`src/rtl/mlp_frame_driver.sv`:
```
// Stream front/back end for a combinational printed-MLP classifier: assembles
// feature beats into one word, waits out the settle window, scores the class.
module mlp_frame_driver #(
   parameter int FEAT_W = 4,
   parameter int N_FEAT = 4,
   parameter int CLS_W  = 2,
   parameter int SETTLE = 2,
   parameter int CNT_W  = 16
) (
   input  logic                     clk,
   input  logic                     rst_n,
   input  logic                     s_valid,
   output logic                     s_ready,
   input  logic [FEAT_W-1:0]        s_feat,
   input  logic [CLS_W-1:0]         s_label,
   input  logic                     s_last,
   output logic [FEAT_W*N_FEAT-1:0] mlp_inp,
   input  logic [CLS_W-1:0]         mlp_out,
   output logic                     r_valid,
   input  logic                     r_ready,
   output logic [CLS_W-1:0]         r_class,
   output logic                     r_match,
   output logic [CNT_W-1:0]         total_cnt,
   output logic [CNT_W-1:0]         err_cnt,
   output logic                     batch_done
);

   localparam int WORD_W = FEAT_W * N_FEAT;
   localparam int IDX_W  = (N_FEAT > 1) ? $clog2(N_FEAT) : 1;
   localparam int SCNT_W = (SETTLE > 1) ? $clog2(SETTLE) : 1;

   typedef enum logic [1:0] {
      ST_LOAD,
      ST_SETTLE,
      ST_RESULT
   } state_t;

   state_t              state_q;
   logic [IDX_W-1:0]    idx_q;
   logic [SCNT_W-1:0]   scnt_q;
   logic [WORD_W-1:0]   shadow_q;
   logic [WORD_W-1:0]   inp_q;
   logic [CLS_W-1:0]    label_q;
   logic                last_q;
   logic [CLS_W-1:0]    class_q;
   logic                match_q;
   logic [CNT_W-1:0]    total_q;
   logic [CNT_W-1:0]    err_q;
   logic                done_q;
   logic                clr_pend_q;

   logic [WORD_W-1:0]   word_d;
   logic                accept;
   logic                last_beat;
   logic                settle_end;

   function automatic logic [CNT_W-1:0] sat_inc(input logic [CNT_W-1:0] v, input logic en);
      if (en && (v != {CNT_W{1'b1}}))
         return v + {{(CNT_W-1){1'b0}}, 1'b1};
      return v;
   endfunction

   assign s_ready    = rst_n && (state_q == ST_LOAD);
   assign accept     = s_valid && s_ready;
   assign last_beat  = (idx_q == IDX_W'(N_FEAT - 1));
   assign settle_end = (scnt_q == SCNT_W'(SETTLE - 1));

   // Current beat merged into the shadow; on the final beat this is the full word.
   always_comb begin
      word_d = shadow_q;
      word_d[int'(idx_q)*FEAT_W +: FEAT_W] = s_feat;
   end

   always_ff @(posedge clk or negedge rst_n) begin
      if (!rst_n) begin
         state_q    <= ST_LOAD;
         idx_q      <= '0;
         scnt_q     <= '0;
         shadow_q   <= '0;
         inp_q      <= '0;
         label_q    <= '0;
         last_q     <= 1'b0;
         class_q    <= '0;
         match_q    <= 1'b0;
         total_q    <= '0;
         err_q      <= '0;
         done_q     <= 1'b0;
         clr_pend_q <= 1'b0;
      end else begin
         done_q <= 1'b0;
         case (state_q)
            ST_LOAD: begin
               if (accept) begin
                  // Counters keep the finished batch visible until the next batch starts.
                  if (clr_pend_q) begin
                     total_q    <= '0;
                     err_q      <= '0;
                     clr_pend_q <= 1'b0;
                  end
                  if (last_beat) begin
                     inp_q   <= word_d;
                     label_q <= s_label;
                     last_q  <= s_last;
                     idx_q   <= '0;
                     scnt_q  <= '0;
                     state_q <= ST_SETTLE;
                  end else begin
                     shadow_q <= word_d;
                     idx_q    <= idx_q + 1'b1;
                  end
               end
            end
            ST_SETTLE: begin
               if (settle_end) begin
                  class_q <= mlp_out;
                  match_q <= (mlp_out == label_q);
                  total_q <= sat_inc(total_q, 1'b1);
                  err_q   <= sat_inc(err_q, mlp_out != label_q);
                  state_q <= ST_RESULT;
               end else begin
                  scnt_q <= scnt_q + 1'b1;
               end
            end
            ST_RESULT: begin
               if (r_ready) begin
                  state_q <= ST_LOAD;
                  if (last_q) begin
                     done_q     <= 1'b1;
                     clr_pend_q <= 1'b1;
                  end
               end
            end
            default: state_q <= ST_LOAD;
         endcase
      end
   end

   assign mlp_inp    = inp_q;
   assign r_valid    = (state_q == ST_RESULT);
   assign r_class    = class_q;
   assign r_match    = match_q;
   assign total_cnt  = total_q;
   assign err_cnt    = err_q;
   assign batch_done = done_q;

endmodule
```
`config.mk`:
```
export PLATFORM = asap7
export DESIGN_NAME = mlp_frame_driver
export DESIGN_NICKNAME = d
export VERILOG_FILES = /design/src/rtl/mlp_frame_driver.sv
export SDC_FILE = /design/constraint.sdc
export NUM_CORES = 1
export LEC_CHECK = 0
export CORE_UTILIZATION = 40
export CORNER = WC
export CTS_BUF_LIST = BUFx4_ASAP7_75t_R BUFx8_ASAP7_75t_R
export DETAILED_ROUTE_END_ITERATION = 10
export DONT_BUFFER_PORTS = 1
export SLEW_MARGIN = 10
export SYNTH_ARGS = -nofsm -noshare
export SYNTH_HDL_FRONTEND = slang
export SYNTH_SLANG_ARGS = --single-unit
```
`constraint.sdc`:
```
# times in ps, capacitances in fF
create_clock -name clk -period 1590 [get_ports clk]
set_clock_uncertainty 10 [all_clocks]
set_input_delay 238.5 -clock clk [delete_from_list [all_inputs] [get_ports clk]]
set_output_delay 238.5 -clock clk [all_outputs]
set_load 10 [all_outputs]
```
# Word-level counts from Yosys, hierarchy flattened
# Index checks and enable logic that the tools add are counted.
[word_totals] regBits=77 output_inout_bits=54 wordCells=85
[op_classes] addsub=5 eq_ne=15 shift=2 muxes=34 n_bitwise=1 reduce_logical=15
[op_table] cell="$mux 16" n=8
[op_table] cell="$pmux 16 s2" n=2
[op_table] cell="$neg 4->33" n=1
[op_table] cell="$shift 4x33->16 const A" n=1
[op_table] cell="$shiftx 4x33->16" n=1
[op_table] cell="$add 16x1->16 const B" n=2
[op_table] cell="$ne 16x16->1 const B" n=2
[op_table] cell="$bwmux 16" n=1
[op_table] cell="$mux 1" n=15
[op_table] cell="$ne 2x2->1 const B" n=6
[op_table] cell="$mux 2" n=5
[op_table] cell="$reduce_and 5->1" n=2
[op_table] cell="$reduce_and 3->1" n=3
[op_table] cell="$reduce_and 4->1" n=2
[op_table] cell="$pmux 2 s3" n=1
[op_table] cell="$eq 2x2->1 const B" n=2
[op_table] cell="$ne 2x1->1 const B" n=2
[op_table] cell="$pmux 1 s2" n=2
[op_table] cell="$reduce_and 2->1" n=2
[op_table] cell="$reduce_bool 2->1" n=2
[op_table] cell="$logic_and 1x1->1" n=3
[op_table] cell="$add 2x1->2 const B" n=1
[op_table] cell="$eq 2x1->1 const B" n=1
[op_table] cell="$eq 2x2->1" n=1
[op_table] cell="other kinds (4)" n=4

# Depth between registers and ports, before layout
# Gate-level depths: netlist of run 1.
[depth] ltp_word=8 ltp_mapped=7 mapped_depth_nobuf=5

# Least setup slack after synthesis of run 1
# Ideal clock, no wire load.
[synth_path] kind="input to register" startpoint="input s_valid" endpoint="register err_q[13], in the netlist err_cnt[13]" arrival_time_ps=548.3 t_required_ps=1544.5 path_slack_ps=996.2 cell_stages=6 n_path_buf=1 path_cell_list="AND4x1 -> AND4x1 -> OA22x2 -> BUFx8 -> AND4x2 -> OA22x2"
[synth_between] elab_chain_cells=3
[synth_lines] item="start: declaration" line="12" source="input logic s_valid,"
[synth_lines] item="$logic_and 1x1->1" line="64" source="assign accept = s_valid && s_ready;"
[synth_lines] item="$ne 2x2->1 (no source line)"
[synth_lines] item="$reduce_and 5->1 (no source line)"
[synth_lines] item="end signal: assignment" line="118" source="err_q <= sat_inc(err_q, mlp_out != label_q);"
[synth_lines] item="end: declaration" line="48" source="logic [CNT_W-1:0] err_q;"
# No other way between the ends.
# A chain may end at the register's enable or synchronous reset.

# Worst setup path in the final report of run 1
[layout_path] startpoint="register err_q[1], in the netlist err_cnt[1]" endpoint="register err_q[12], in the netlist err_cnt[12]"
[layout_between] elab_chain_cells=7 word_cells_on_any_way=12 cone_classes="add/sub (1); eq/ne (2); mux (7); reduce/logical (2)"
[layout_lines] item="parallel branches: the longest is 7 deep, another holds $add 16x1->16"
# Several ways; the timed one is not identified. The select of a mux whose other input is x is not followed.

==> results list, run 1 <==
- The run finished with clean final reports.
- Hold slack: 77.8 ps
- The worst hold path belongs to the class reg2reg.
- The tree built by TritonCTS fans out to 73 sinks.
- The most common cell in the synthesized netlist is DFFASRHQNx1.
- Peak supply drop: 746 uV
- Setup total negative slack on the finished layout was measured at 0 ps.
- The worst path uses 40.3% of the clock period.
- In this run, distinct cell masters in the synthesized netlist total 34.
* Synth area leaders: DFFASRHQNx1 50%, AO21x1 6.6%, INVx1 5.2%
* Number of max-cap violations: 0
- Arrival time worst endpoint: 689 ps
* Initial standard-cell utilization of the core: 40.7%
* Flop-to-flop setup slack: 948 ps
- The largest total area in the synthesized netlist belongs to DFFASRHQNx1.
- The count of final max-slew check failures was 0.
* Commonest register cell after synthesis: DFFASRHQNx1
- In this run the vertical extent of the chip is 13.8 um.
- Clk pin slew, worst setup/hold paths: 34 ps
- Number of ports placed on the die boundary: 67
- Ranked by instance count, the synthesized netlist is headed by 73 x DFFASRHQNx1, 66 x INVx1, 42 x AO21x1.
* Post-Syn Instances: 387
* Layout area overhead: 10.9%
* Average footprint of a synthesized cell: 0.143 sq um
* Number of rows created at floorplan: 43
* Slew Limit Headroom: 32.5%
- For the worst flop-to-flop path, the logic depth is 5.
* Total leakage power: 554 nW
* Utilization after layout: 45.1%
- The finished layout holds 545 standard cells, fillers aside.
* Routed len/inst: 1.97 um
- After clock tree synthesis, the setup repair step added 0 buffers.
- The endpoint identified for the worst register-to-register timing path is err_cnt[12]$_DFFE_PN0P_.
* Clk buf depth: 2
* Dpl ws: 951 ps
* Period minus WS final: 642 ps
* Vias in the first global route: 3389
- For the worst setup path, the data required time is 1638 ps.
- Detailed routing inserted a total of 3700 vias.
- Start point of the critical path: err_cnt[1]$_DFFE_PN0P_
* Share of async-settable or async-resettable flops after synthesis: 100%
- The H-tree generated during clock tree synthesis spans 3 levels.
- Die width: 13.8 um
- After legalization and detailed placement, the total HPWL measured 749 um.
- For this run, the detailed router's first-pass iteration total came to 4.
- Net total in the final layout: 467
* # placed instances: 529
- Cell at the root of the clock tree: BUFx4
- Setup repair after global routing missed its margin: no
* Number of I/O port buffers: 0
- Maximum achievable frequency: 1.56 GHz
* Fraction of final layout cells sized beyond drive strength 1: 19.0%
- Final Worst Setup Slack: 948 ps
* Worst setup path category: reg2reg
* CTS tree: done
- In this run the cell area measured after placement is 59.7 sq um.
- WHS Path Cells: 1
- Antenna violation net count after detailed routing: 0
- Count of endpoints failing hold in the final timing report: 0
* Leftover overflow at the end of global routing: 0
- Detailed Route WL: 1070 um
- The critical path ends at err_cnt[12]$_DFFE_PN0P_.
- Power per cell area: 3150 nW/um^2
- 0 antenna diodes ended up in the layout.
* First-iteration detailed-routing DRC count: 100
* Core ar.: 136 sq um
- After detailed routing, the number of remaining DRC violations is 0.
* Clock latency on the worst-skew pair: 93 ps
- Startpoint of the worst register-to-register path: err_cnt[1]$_DFFE_PN0P_
- CTS Buf Count: 9
- The mapped netlist covers 55.4 sq um.
- The worst setup path is captured at a flip-flop.
- For this run, the number of Yosys warnings is 1.
- Number of instances resized during post-cts repair: 0
- The first global-routing pass estimated 1710 um of wire.
- Power comes to 0.194 mW.
- Sequential-to-total area share from yosys stat: 50.0%
* Global Route Usage Sum: 7.03%
* CTS hold repair buffers: 0
* Count of state elements after synthesis: 73
- Setup violations remaining at the end of the flow were counted as 0.
* Largest net degree at the start of global routing: 77
- Area share of the largest cell type after synthesis: 50.0%
* Area of all placed cells without fillers: 61.4 sq um
- Element type at the critical path start: flip-flop
- Highest fanout seen on the critical path: 17
- The die covers 189 sq um.
- Fill cell total of the finished layout: 705
* DR vias/cell: 6.79
- Routability cong.: 0.531
- Slew at the pin closest to its max-slew limit: 216 ps
[kinds of logic (layout without fill, tap and decap cells)]
family                 after synthesis  count (layout)  share of synthesized area, %
AO/OA/AOI/OAI                      112             112                          21.7
XOR/XNOR                             3               3                         0.869
buffers and inverters               83              83                          7.77
flip-flops                          73              73                          50.0
other                                1              73                        0.0790
AND/OR/NAND/NOR                    115             115                          19.6
[critical path, cell delays in order, from the launching register on]
cell and delay (ps):
DFFASRHQNx1 129, OR4x2 97, OR4x2 88, OR5x1 151, OA211x2 108, OAI22x1 23
[power breakdown]
part | switching [mW] | internal, mW
Combinational | 0.0661 | 0.0256
Sequential | 0.0133 | 0.0599
Clock | 0.0151 | 0.0130
Total | 0.0945 | 0.0985
[worst min path at each step]
stage,start,endpoint,slack [ps]
after global routing,r_match$_DFFE_PN0P_,r_match$_DFFE_PN0P_,80
final,r_match$_DFFE_PN0P_,r_match$_DFFE_PN0P_,78
after floorplan,r_match$_DFFE_PN0P_,r_match$_DFFE_PN0P_,71
after detailed placement,r_match$_DFFE_PN0P_,r_match$_DFFE_PN0P_,78
after CTS,r_match$_DFFE_PN0P_,r_match$_DFFE_PN0P_,77
after global placement,err_cnt[9]$_DFFE_PN0P_,err_cnt[9]$_DFFE_PN0P_,78
[sequential cells by signal, summed over array words and instances, names as in the netlist, 2 cells and up]
name	count
state_q	2
mlp_inp	16
idx_q	2
shadow_q	12
label_q	2
total_cnt	16
r_class	2
err_cnt	16
[routing by layer]
layer / GRT usage (%) / vias up / wire, um
M1: - / 1355 / -
M2: 15.7 / 2084 / 412
M3: 13.0 / 208 / 501
M4: 3.21 / 51 / 107
M5: 2.94 / 2 / 50
M6: 0 / 0 / 0
M7: 0 / - / 0
[area by class of cell]
cell class / count / area (sq um) / share of cell area (%)
Tie cell: 73 / 3.19 / 5.20
Tap cell: 86 / 2.51 / 4.09
Inverter: 66 / 2.89 / 4.70
Clock buffer: 12 / 1.37 / 2.23
Sequential cell: 73 / 27.7 / 45.1
Timing Repair Buffer: 1 / 0.0729 / 0.119
Clock inverter: 4 / 0.321 / 0.523
Multi-Input combinational cell: 230 / 23.3 / 38.0
[layout by cell type, fill, tap and decap left out, types with 2 or more instances in the layout]
cell type	Yosys	final
AND4x1	5	5
AND3x1	13	13
BUFx4	0	10
OAI21x1	13	13
DFFASRHQNx1	73	73
NAND2x1	20	20
NOR3x1	2	2
NAND3x1	2	2
AND5x1	2	2
OR4x1	3	3
OR5x1	3	3
XOR2x2	2	2
AND2x2	12	12
AOI21x1	4	4
TIEHIx1	1	73
OA22x2	4	4
OR2x4	2	2
AO21x1	42	42
OR3x1	16	16
INVx1	66	66
OR2x2	8	8
BUFx8	1	2
OAI22x1	10	10
AO32x1	2	2
OA211x2	9	9
NOR2x1	22	22
OA21x2	26	26
OR4x2	3	3
No activity file was read; power rests on OpenSTA's default activity.
==> inputs of run 2 (changes only) <==
- ABC_AREA: not set -> 1
- clock period: 1590 -> 550 ps (I/O delays scaled with it)
==> results list, run 2 <==
- Outcome: complete, no violations
* Sequential-to-total area share from yosys stat: 43.6% (-6.4 points)
* Commonest register cell after synthesis: DFFASRHQNx1
* Commonest cells after routing, fill and taps aside: 73 x NOR2x1, 73 x DFFASRHQNx1, 73 x TIEHIx1
* First-iteration detailed-routing DRC count: 83 (-17%)
- Antenna violation net count after detailed routing: 0 (unchanged)
- DRC violations left: 0 (unchanged)
- The count of maximum capacitance violations is 0 (unchanged).
- The setup TNS after final layout was 0 ps (unchanged).
- The largest net degree at the start of global routing was 74 (-3.9%).
- Ratio of final minimum period to clock period: 89.5% (+49 points)
- Die width: 14.6 um (+6.1%)
- The number of input and output port buffers inserted came to 0 (unchanged).
- Routed length on M2: 483 um (+17%)
- The post-detailed-route via-to-cell ratio is 6.40 (-5.8%).
- Routed len/inst: 1.82 um (-7.6%)
- Routed wire length on M4: 84 um (-21%)
- DFFASRHQNx1 takes more of the synthesized area than any other cell.
- The initial core utilization was 40.8% (+0.11 points).
* Area of all placed cells without fillers: 72.2 sq um (+18%)
- Detailed Route WL: 1230 um (+15%)
- Netlist Area Pre-Place: 63.5 sq um (+15%)
- The wire length of the first global-routing pass came to 1970 um (+15%).
- The number of fillers in the final layout came to 852 (+21%).
- Arrival time worst endpoint: 542 ps (-147 ps)
- The maximum net fanout on the critical path is 20 (+3).
- The post-synthesis area per instance is 0.133 sq um (-7.0%).
* Sw Ratio: 48.9% (+0.12 points)
- The net count reported at finish was 594 (+27%).
* Commonest cells in the netlist: 73 x DFFASRHQNx1, 73 x NOR2x1, 66 x INVx1
- Vias in the first global route: 4045 (+19%)
- Number of clock sinks: 73 (unchanged)
- The number of hold-slack violations in the final timing report is 0 (unchanged).
* Post-Syn Instances: 477 (+23%)
- The via count is 4324 (+17%).
- The source-to-sink clock delay at the later pin of the worst-skew pair is 93 ps (about the same).
- The aggregate global-route resource usage came to 7.35% (+0.32 points).
- Leftover overflow at the end of global routing: 0 (unchanged)
* Setup repair after global routing missed its margin: no
- The number of antenna repair diodes came to 0 (unchanged).
* Number of ports placed on the die boundary: 67 (unchanged)
- Clk buf depth: 2 (unchanged)
- The switching power is 0.250 mW (+160%).
- Proportion of power drawn by flip-flops and latches: 34.5% (-3.4 points)
* Vert. Die Dim: 14.6 um (+6.1%)
- Internal power: 0.260 mW (+160%)
- The count of final max-slew check failures was 0 (unchanged).
- Share of async-settable or async-resettable flops after synthesis: 100% (unchanged)
- The power density relative to cell area came to 7070 nW/um^2 (+120%).
- The top-area cell type share of the netlist area was 43.6% (-6.4 points).
* Worst setup path category: reg2reg
- The number of placement rows was 46 (+7.0%).
- Clk pin slew, worst setup/hold paths: 35 ps (about the same)
- Setup violations, final: 0 (unchanged)
* Core ar.: 156 sq um (+14%)
- The count of different cell masters after synthesis was 25 (-26%).
* Count of state elements after synthesis: 73 (unchanged)
- Slew Limit Headroom: 36.0% (+3.5 points)
- Type of destination of the critical path: flip-flop
- Peak supply drop: 1780 uV (+140%)
* CTS tree: done
- Synth Warn #: 1 (unchanged)
- The slew at the pin with the worst max-slew slack is 205 ps (-11.3 ps).
- The area of the die is 213 sq um (+12%).
* Combinational Power Share: 51.4% (+3.8 points)
- Maximum level of the CTS H-tree: 3 (unchanged)
- Element type at the critical path start: flip-flop
* Maximum achievable frequency: 2.03 GHz (+30%)
- The placed wire-length estimate was 855 um (+14%).
- Cell at the root of the clock tree: BUFx4
- Period minus WS final: 492 ps (-149 ps)
- The leakage power summed over all cells was 667 nW (+21%).
- Routability cong.: 0.563 (+6.0%)
* Fraction of final layout cells sized beyond drive strength 1: 17.0% (-2.0 points)
- The clock buffer count from CTS was 9 (unchanged).
- Cell Area, Placed: 69.3 sq um (+16%)
- The first-pass iteration count of the detailed router is 2 (-2).
* Total M3 wirelength after detailed routing: 601 um (+20%)
- Yosys attributes the largest share of cell area to DFFASRHQNx1 44%, OAI21x1 10%, NOR2x1 10%.
- The data required time at the worst endpoint is 600 ps (-1037 ps).
* Proportion of power drawn by the clock network: 14.1% (-0.4 points)
* Hold Crit Class: in2reg
- Relative to the synthesized area, the layout overhead comes to 13.8%.
[run 2: through the flow]
step	power, mW	hold WS [ps]	setup WS (ps)	cells	util [%]
floorplan	0.420	44.3	91.1	549	-
global placement	0.435	46.8	67.0	642	44.5
detailed placement	0.437	46.4	61.0	642	44.5
CTS	0.513	2.49	57.1	670	46.1
global route	0.531	0.232	30.2	676	46.4
finish	0.511	5.53	57.8	676	46.4
[run 2: power by group through the flow]
stage               Clock, mW  Sequential, mW  Combinational (mW)
detailed placement          0           0.178               0.258
floorplan                   0           0.175               0.245
global route           0.0776           0.179               0.275
global placement            0           0.178               0.257
finish                 0.0720           0.176               0.263
CTS                    0.0736           0.176               0.264
[run 2: what timing repair did]
action                                 CTS  global route
hold buffers                            14             6
setup buffers                            0             0
endpoints found under the hold margin   84             6
[run 2: worst paths after layout]
path / from / to / slack (ps) / depth (start not counted)
setup / recovery: state_q[0]$_DFFE_PN0P_ / total_cnt[1]$_DFFE_PN0P_ / 58 / 7
hold / removal: s_valid / idx_q[1]$_DFFE_PN0P_ / 6 / 2
setup reg to reg: state_q[0]$_DFFE_PN0P_ / total_cnt[1]$_DFFE_PN0P_ / 58 / 7
hold reg to reg: scnt_q$_DFFE_PN0P_ / scnt_q$_DFFE_PN0P_ / 88 / 1
max in group asynchronous: rst_n / mlp_inp[15]$_DFFE_PN0P_ / 458 / 2
min in group asynchronous: rst_n / err_cnt[10]$_DFFE_PN0P_ / 17 / 2
[run 2: cell families (layout without fill, tap and decap cells)]
family / count (synthesis) / after routing / share of synthesized area (%)
and+or+nand+nor: 176 / 176 / 25.7
buffers and inverters: 86 / 121 / 7.19
xor gates and xnor gates: 4 / 4 / 1.01
AOI/OAI and AO/OA: 137 / 137 / 22.4
DFF: 73 / 73 / 43.6
other: 1 / 73 / 0.0689
[run 2: critical path, cell delays in order, from the launching register on]
cell         delay, ps
DFFASRHQNx1        114
INVx1               47
NAND2x1             65
OR3x1               64
OAI21x1             28
BUFx3               77
NAND2x1             31
OAI21x1             16
[run 2: metal layers]
metal / GRT usage, % / share of wire [%]
M2: 16.0 / 39
M3: 14.6 / 49
M4: 2.30 / 6.8
M5: 3.14 / 4.9
M6: 0 / 0
M7: 0 / 0
[run 2: cell type report]
type,count,area [sq um],share of cell area [%]
multi-input cells,317,31.2,43.2
flip-flops and latches,73,27.7,38.3
tie cells,73,3.19,4.42
repair buffers,39,3.09,4.28
inverters,68,3.03,4.20
well taps,92,2.68,3.71
clock buffers,10,1.09,1.51
clock inverters,4,0.248,0.343
==> inputs of run 3 (changes only) <==
- PLACE_DENSITY: not set -> 0.65
==> results list, run 3 (synthesis gave the netlist of run 2 again) <==
- Outcome: complete, no violations
* Non-filler cells in the finished layout: 682 (+0.89%)
- Number of max-cap violations: 0 (unchanged)
* Net total in the final layout: 598 (+0.67%)
- The number of design rule violations left after detail routing is 0 (unchanged).
- Cell-by-cell trace of the critical path: NOR2x2 > NAND2x2 > NOR2x2 > NAND2x2 > AOI21x1 > BUFx2 > OAI21x1 > NAND2x1
* Setup repair after global routing missed its margin: no
- Dpl ws: 76.6 ps (+15.6 ps)
- The power density relative to cell area was 7150 nW/um^2 (+1.1%).
- Number of rows created at floorplan: 46 (unchanged)
- Commonest cells after routing, fill and taps aside: 73 x NOR2x1, 73 x DFFASRHQNx1, 73 x TIEHIx1
- Core ar.: 156 sq um (unchanged)
* Hold slack: 11.7 ps (+6.15 ps)
- Global Route Usage Sum: 7.29% (-0.052 points)
* Ratio of final minimum period to clock period: 87.2% (-2.3 points)
- Antenna violation net count after detailed routing: 0 (unchanged)
- Initial standard-cell utilization of the core: 40.8% (unchanged)
* Arrival time worst endpoint: 533 ps (-9 ps)
- The number of antenna repair diodes was 0 (unchanged).
- The I/O pin count is 67 (unchanged).
- The global placer's final weighted congestion is 0.557 (-1.1%).
- Buf/Inv on CP: 1 (-1)
* Critical-path top delay cell: DFFASRHQNx1
- Highest fanout seen on the critical path: 16 (-20%)
- The placed wire-length estimate was 844 um (-1.2%).
* Die width: 14.6 um (unchanged)
- The clock transition at the registers of the reported paths came to 36 ps (about the same).
- Count of endpoints failing hold in the final timing report: 0 (unchanged)
- The count of final max-slew check failures is 0 (unchanged).
* Fraction of final layout cells sized beyond drive strength 1: 17.8% (+0.84 points)
- Clock latency on the worst-skew pair: 94 ps (about the same)
* Vert. Die Dim: 14.6 um (unchanged)
- Area of all placed cells without fillers: 72.7 sq um (+0.73%)
- The worst setup path is of the reg2reg kind.
- Cell at the root of the clock tree: BUFx4
* First-pass GRT wire length: 1980 um (about the same)
- The number of clock sinks came to 73 (unchanged).
* Setup violations, final: 0 (unchanged)
- Hold Crit Class: in2reg
* Maximum single-stage delay on the critical path: 123 ps (+9 ps)
* Number of I/O port buffers: 0 (unchanged)
- The least setup slack across all paths after layout came to 70.3 ps (+12.4 ps).
- Routed len/inst: 1.77 um (-2.7%)
- Type of destination of the critical path: flip-flop
- The number of global-route vias before repair was 4079 (+0.84%).
- Data required, critical path: 603 ps (+3 ps)
* Leftover overflow at the end of global routing: 0 (unchanged)
* Slew at the pin closest to its max-slew limit: 203 ps (-2.05 ps)
- The overall power was 0.520 mW (+1.9%).
* Area enclosed by the die boundary: 213 sq um (unchanged)
- The largest net degree at the start of global routing came to 74 (unchanged).
* Peak supply drop: 1970 uV (+11%)
- The first-pass iteration count of the detailed router came to 4 (+2).
- The hold buffer count at cts is 17 (+3).
- The setup fix buffers added after clock tree synthesis is 0 (unchanged).
- Broken down by cell family, the worst path's largest delay share belongs to simple AND/OR/NAND/NOR gates.
* Cell Area, Placed: 69.3 sq um (about the same)
* First-iteration detailed-routing DRC count: 148 (+78%)
* # placed instances: 642 (unchanged)
- The maximum count of clock buffers along a single path came to 2 (unchanged).
- The leakage power summed over all cells came to 671 nW (+0.62%).
- Utilization after layout: 46.7% (+0.34 points)
- The via count was 4291 (-0.76%).
- The area growth from synthesis to layout is 14.6%.
- TritonCTS built the clock tree.
- The total length of routed wires came to 1210 um (-1.8%).
- Maximum level of the CTS H-tree: 3 (unchanged)
* Total negative slack: 0 ps (unchanged)
- Period minus WS final: 480 ps (-12.4 ps)
* CTS Buf Count: 9 (unchanged)
* Slew Limit Headroom: 36.7% (+0.64 points)
* Element type at the critical path start: flip-flop
- The maximum achievable frequency is 2.08 GHz (+2.6%).
* DR vias/cell: 6.29 (-1.6%)
==> run 3: final cells by class <==
cell class,instances,area (sq um)
Clock buffer,12,1.30
Clock inverter,4,0.335
Fill cell,799,82.9
Inverter,68,3.03
Multi-Input combinational cell,317,31.2
Sequential cell,73,27.7
Tap cell,92,2.68
Tie cell,73,3.19
Timing Repair Buffer,43,3.32
==> run 3: per-layer routing <==
metal	routed length (um)	vias up	part of all wire, %	track usage, %
M7	0	-	0	0
M6	0	0	0	0
M5	51	0	4.2	2.90
M4	110	48	9.1	2.56
M3	604	220	50	14.7
M2	441	2372	37	15.5
M1	-	1651	-	-
==> run 3: path summary, 6_finish.rpt <==
check	slack [ps]	end	from	cells past startpoint
worst max-delay path	70	err_cnt[12]$_DFFE_PN0P_	err_cnt[0]$_DFFE_PN0P_	8
worst min-delay path	12	shadow_q[2]$_DFFE_PN0P_	s_feat[2]	2
worst max register to register	70	err_cnt[12]$_DFFE_PN0P_	err_cnt[0]$_DFFE_PN0P_	8
worst min register to register	88	scnt_q$_DFFE_PN0P_	scnt_q$_DFFE_PN0P_	1
max in group asynchronous	446	total_cnt[11]$_DFFE_PN0P_	rst_n	2
min in group asynchronous	16	err_cnt[11]$_DFFE_PN0P_	rst_n	2
==> run 3: worst reg2reg max path: stages (launching register included) <==
cell,delay [ps]
DFFASRHQNx1,123
NOR2x2,38
NAND2x2,27
NOR2x2,43
NAND2x2,25
AOI21x1,32
BUFx2,91
OAI21x1,35
NAND2x1,27
==> run 3: power by group <==
part / internal, mW / switching, mW
Sequential: 0.146 / 0.0298
Clock: 0.0355 / 0.0443
Combinational: 0.0857 / 0.178
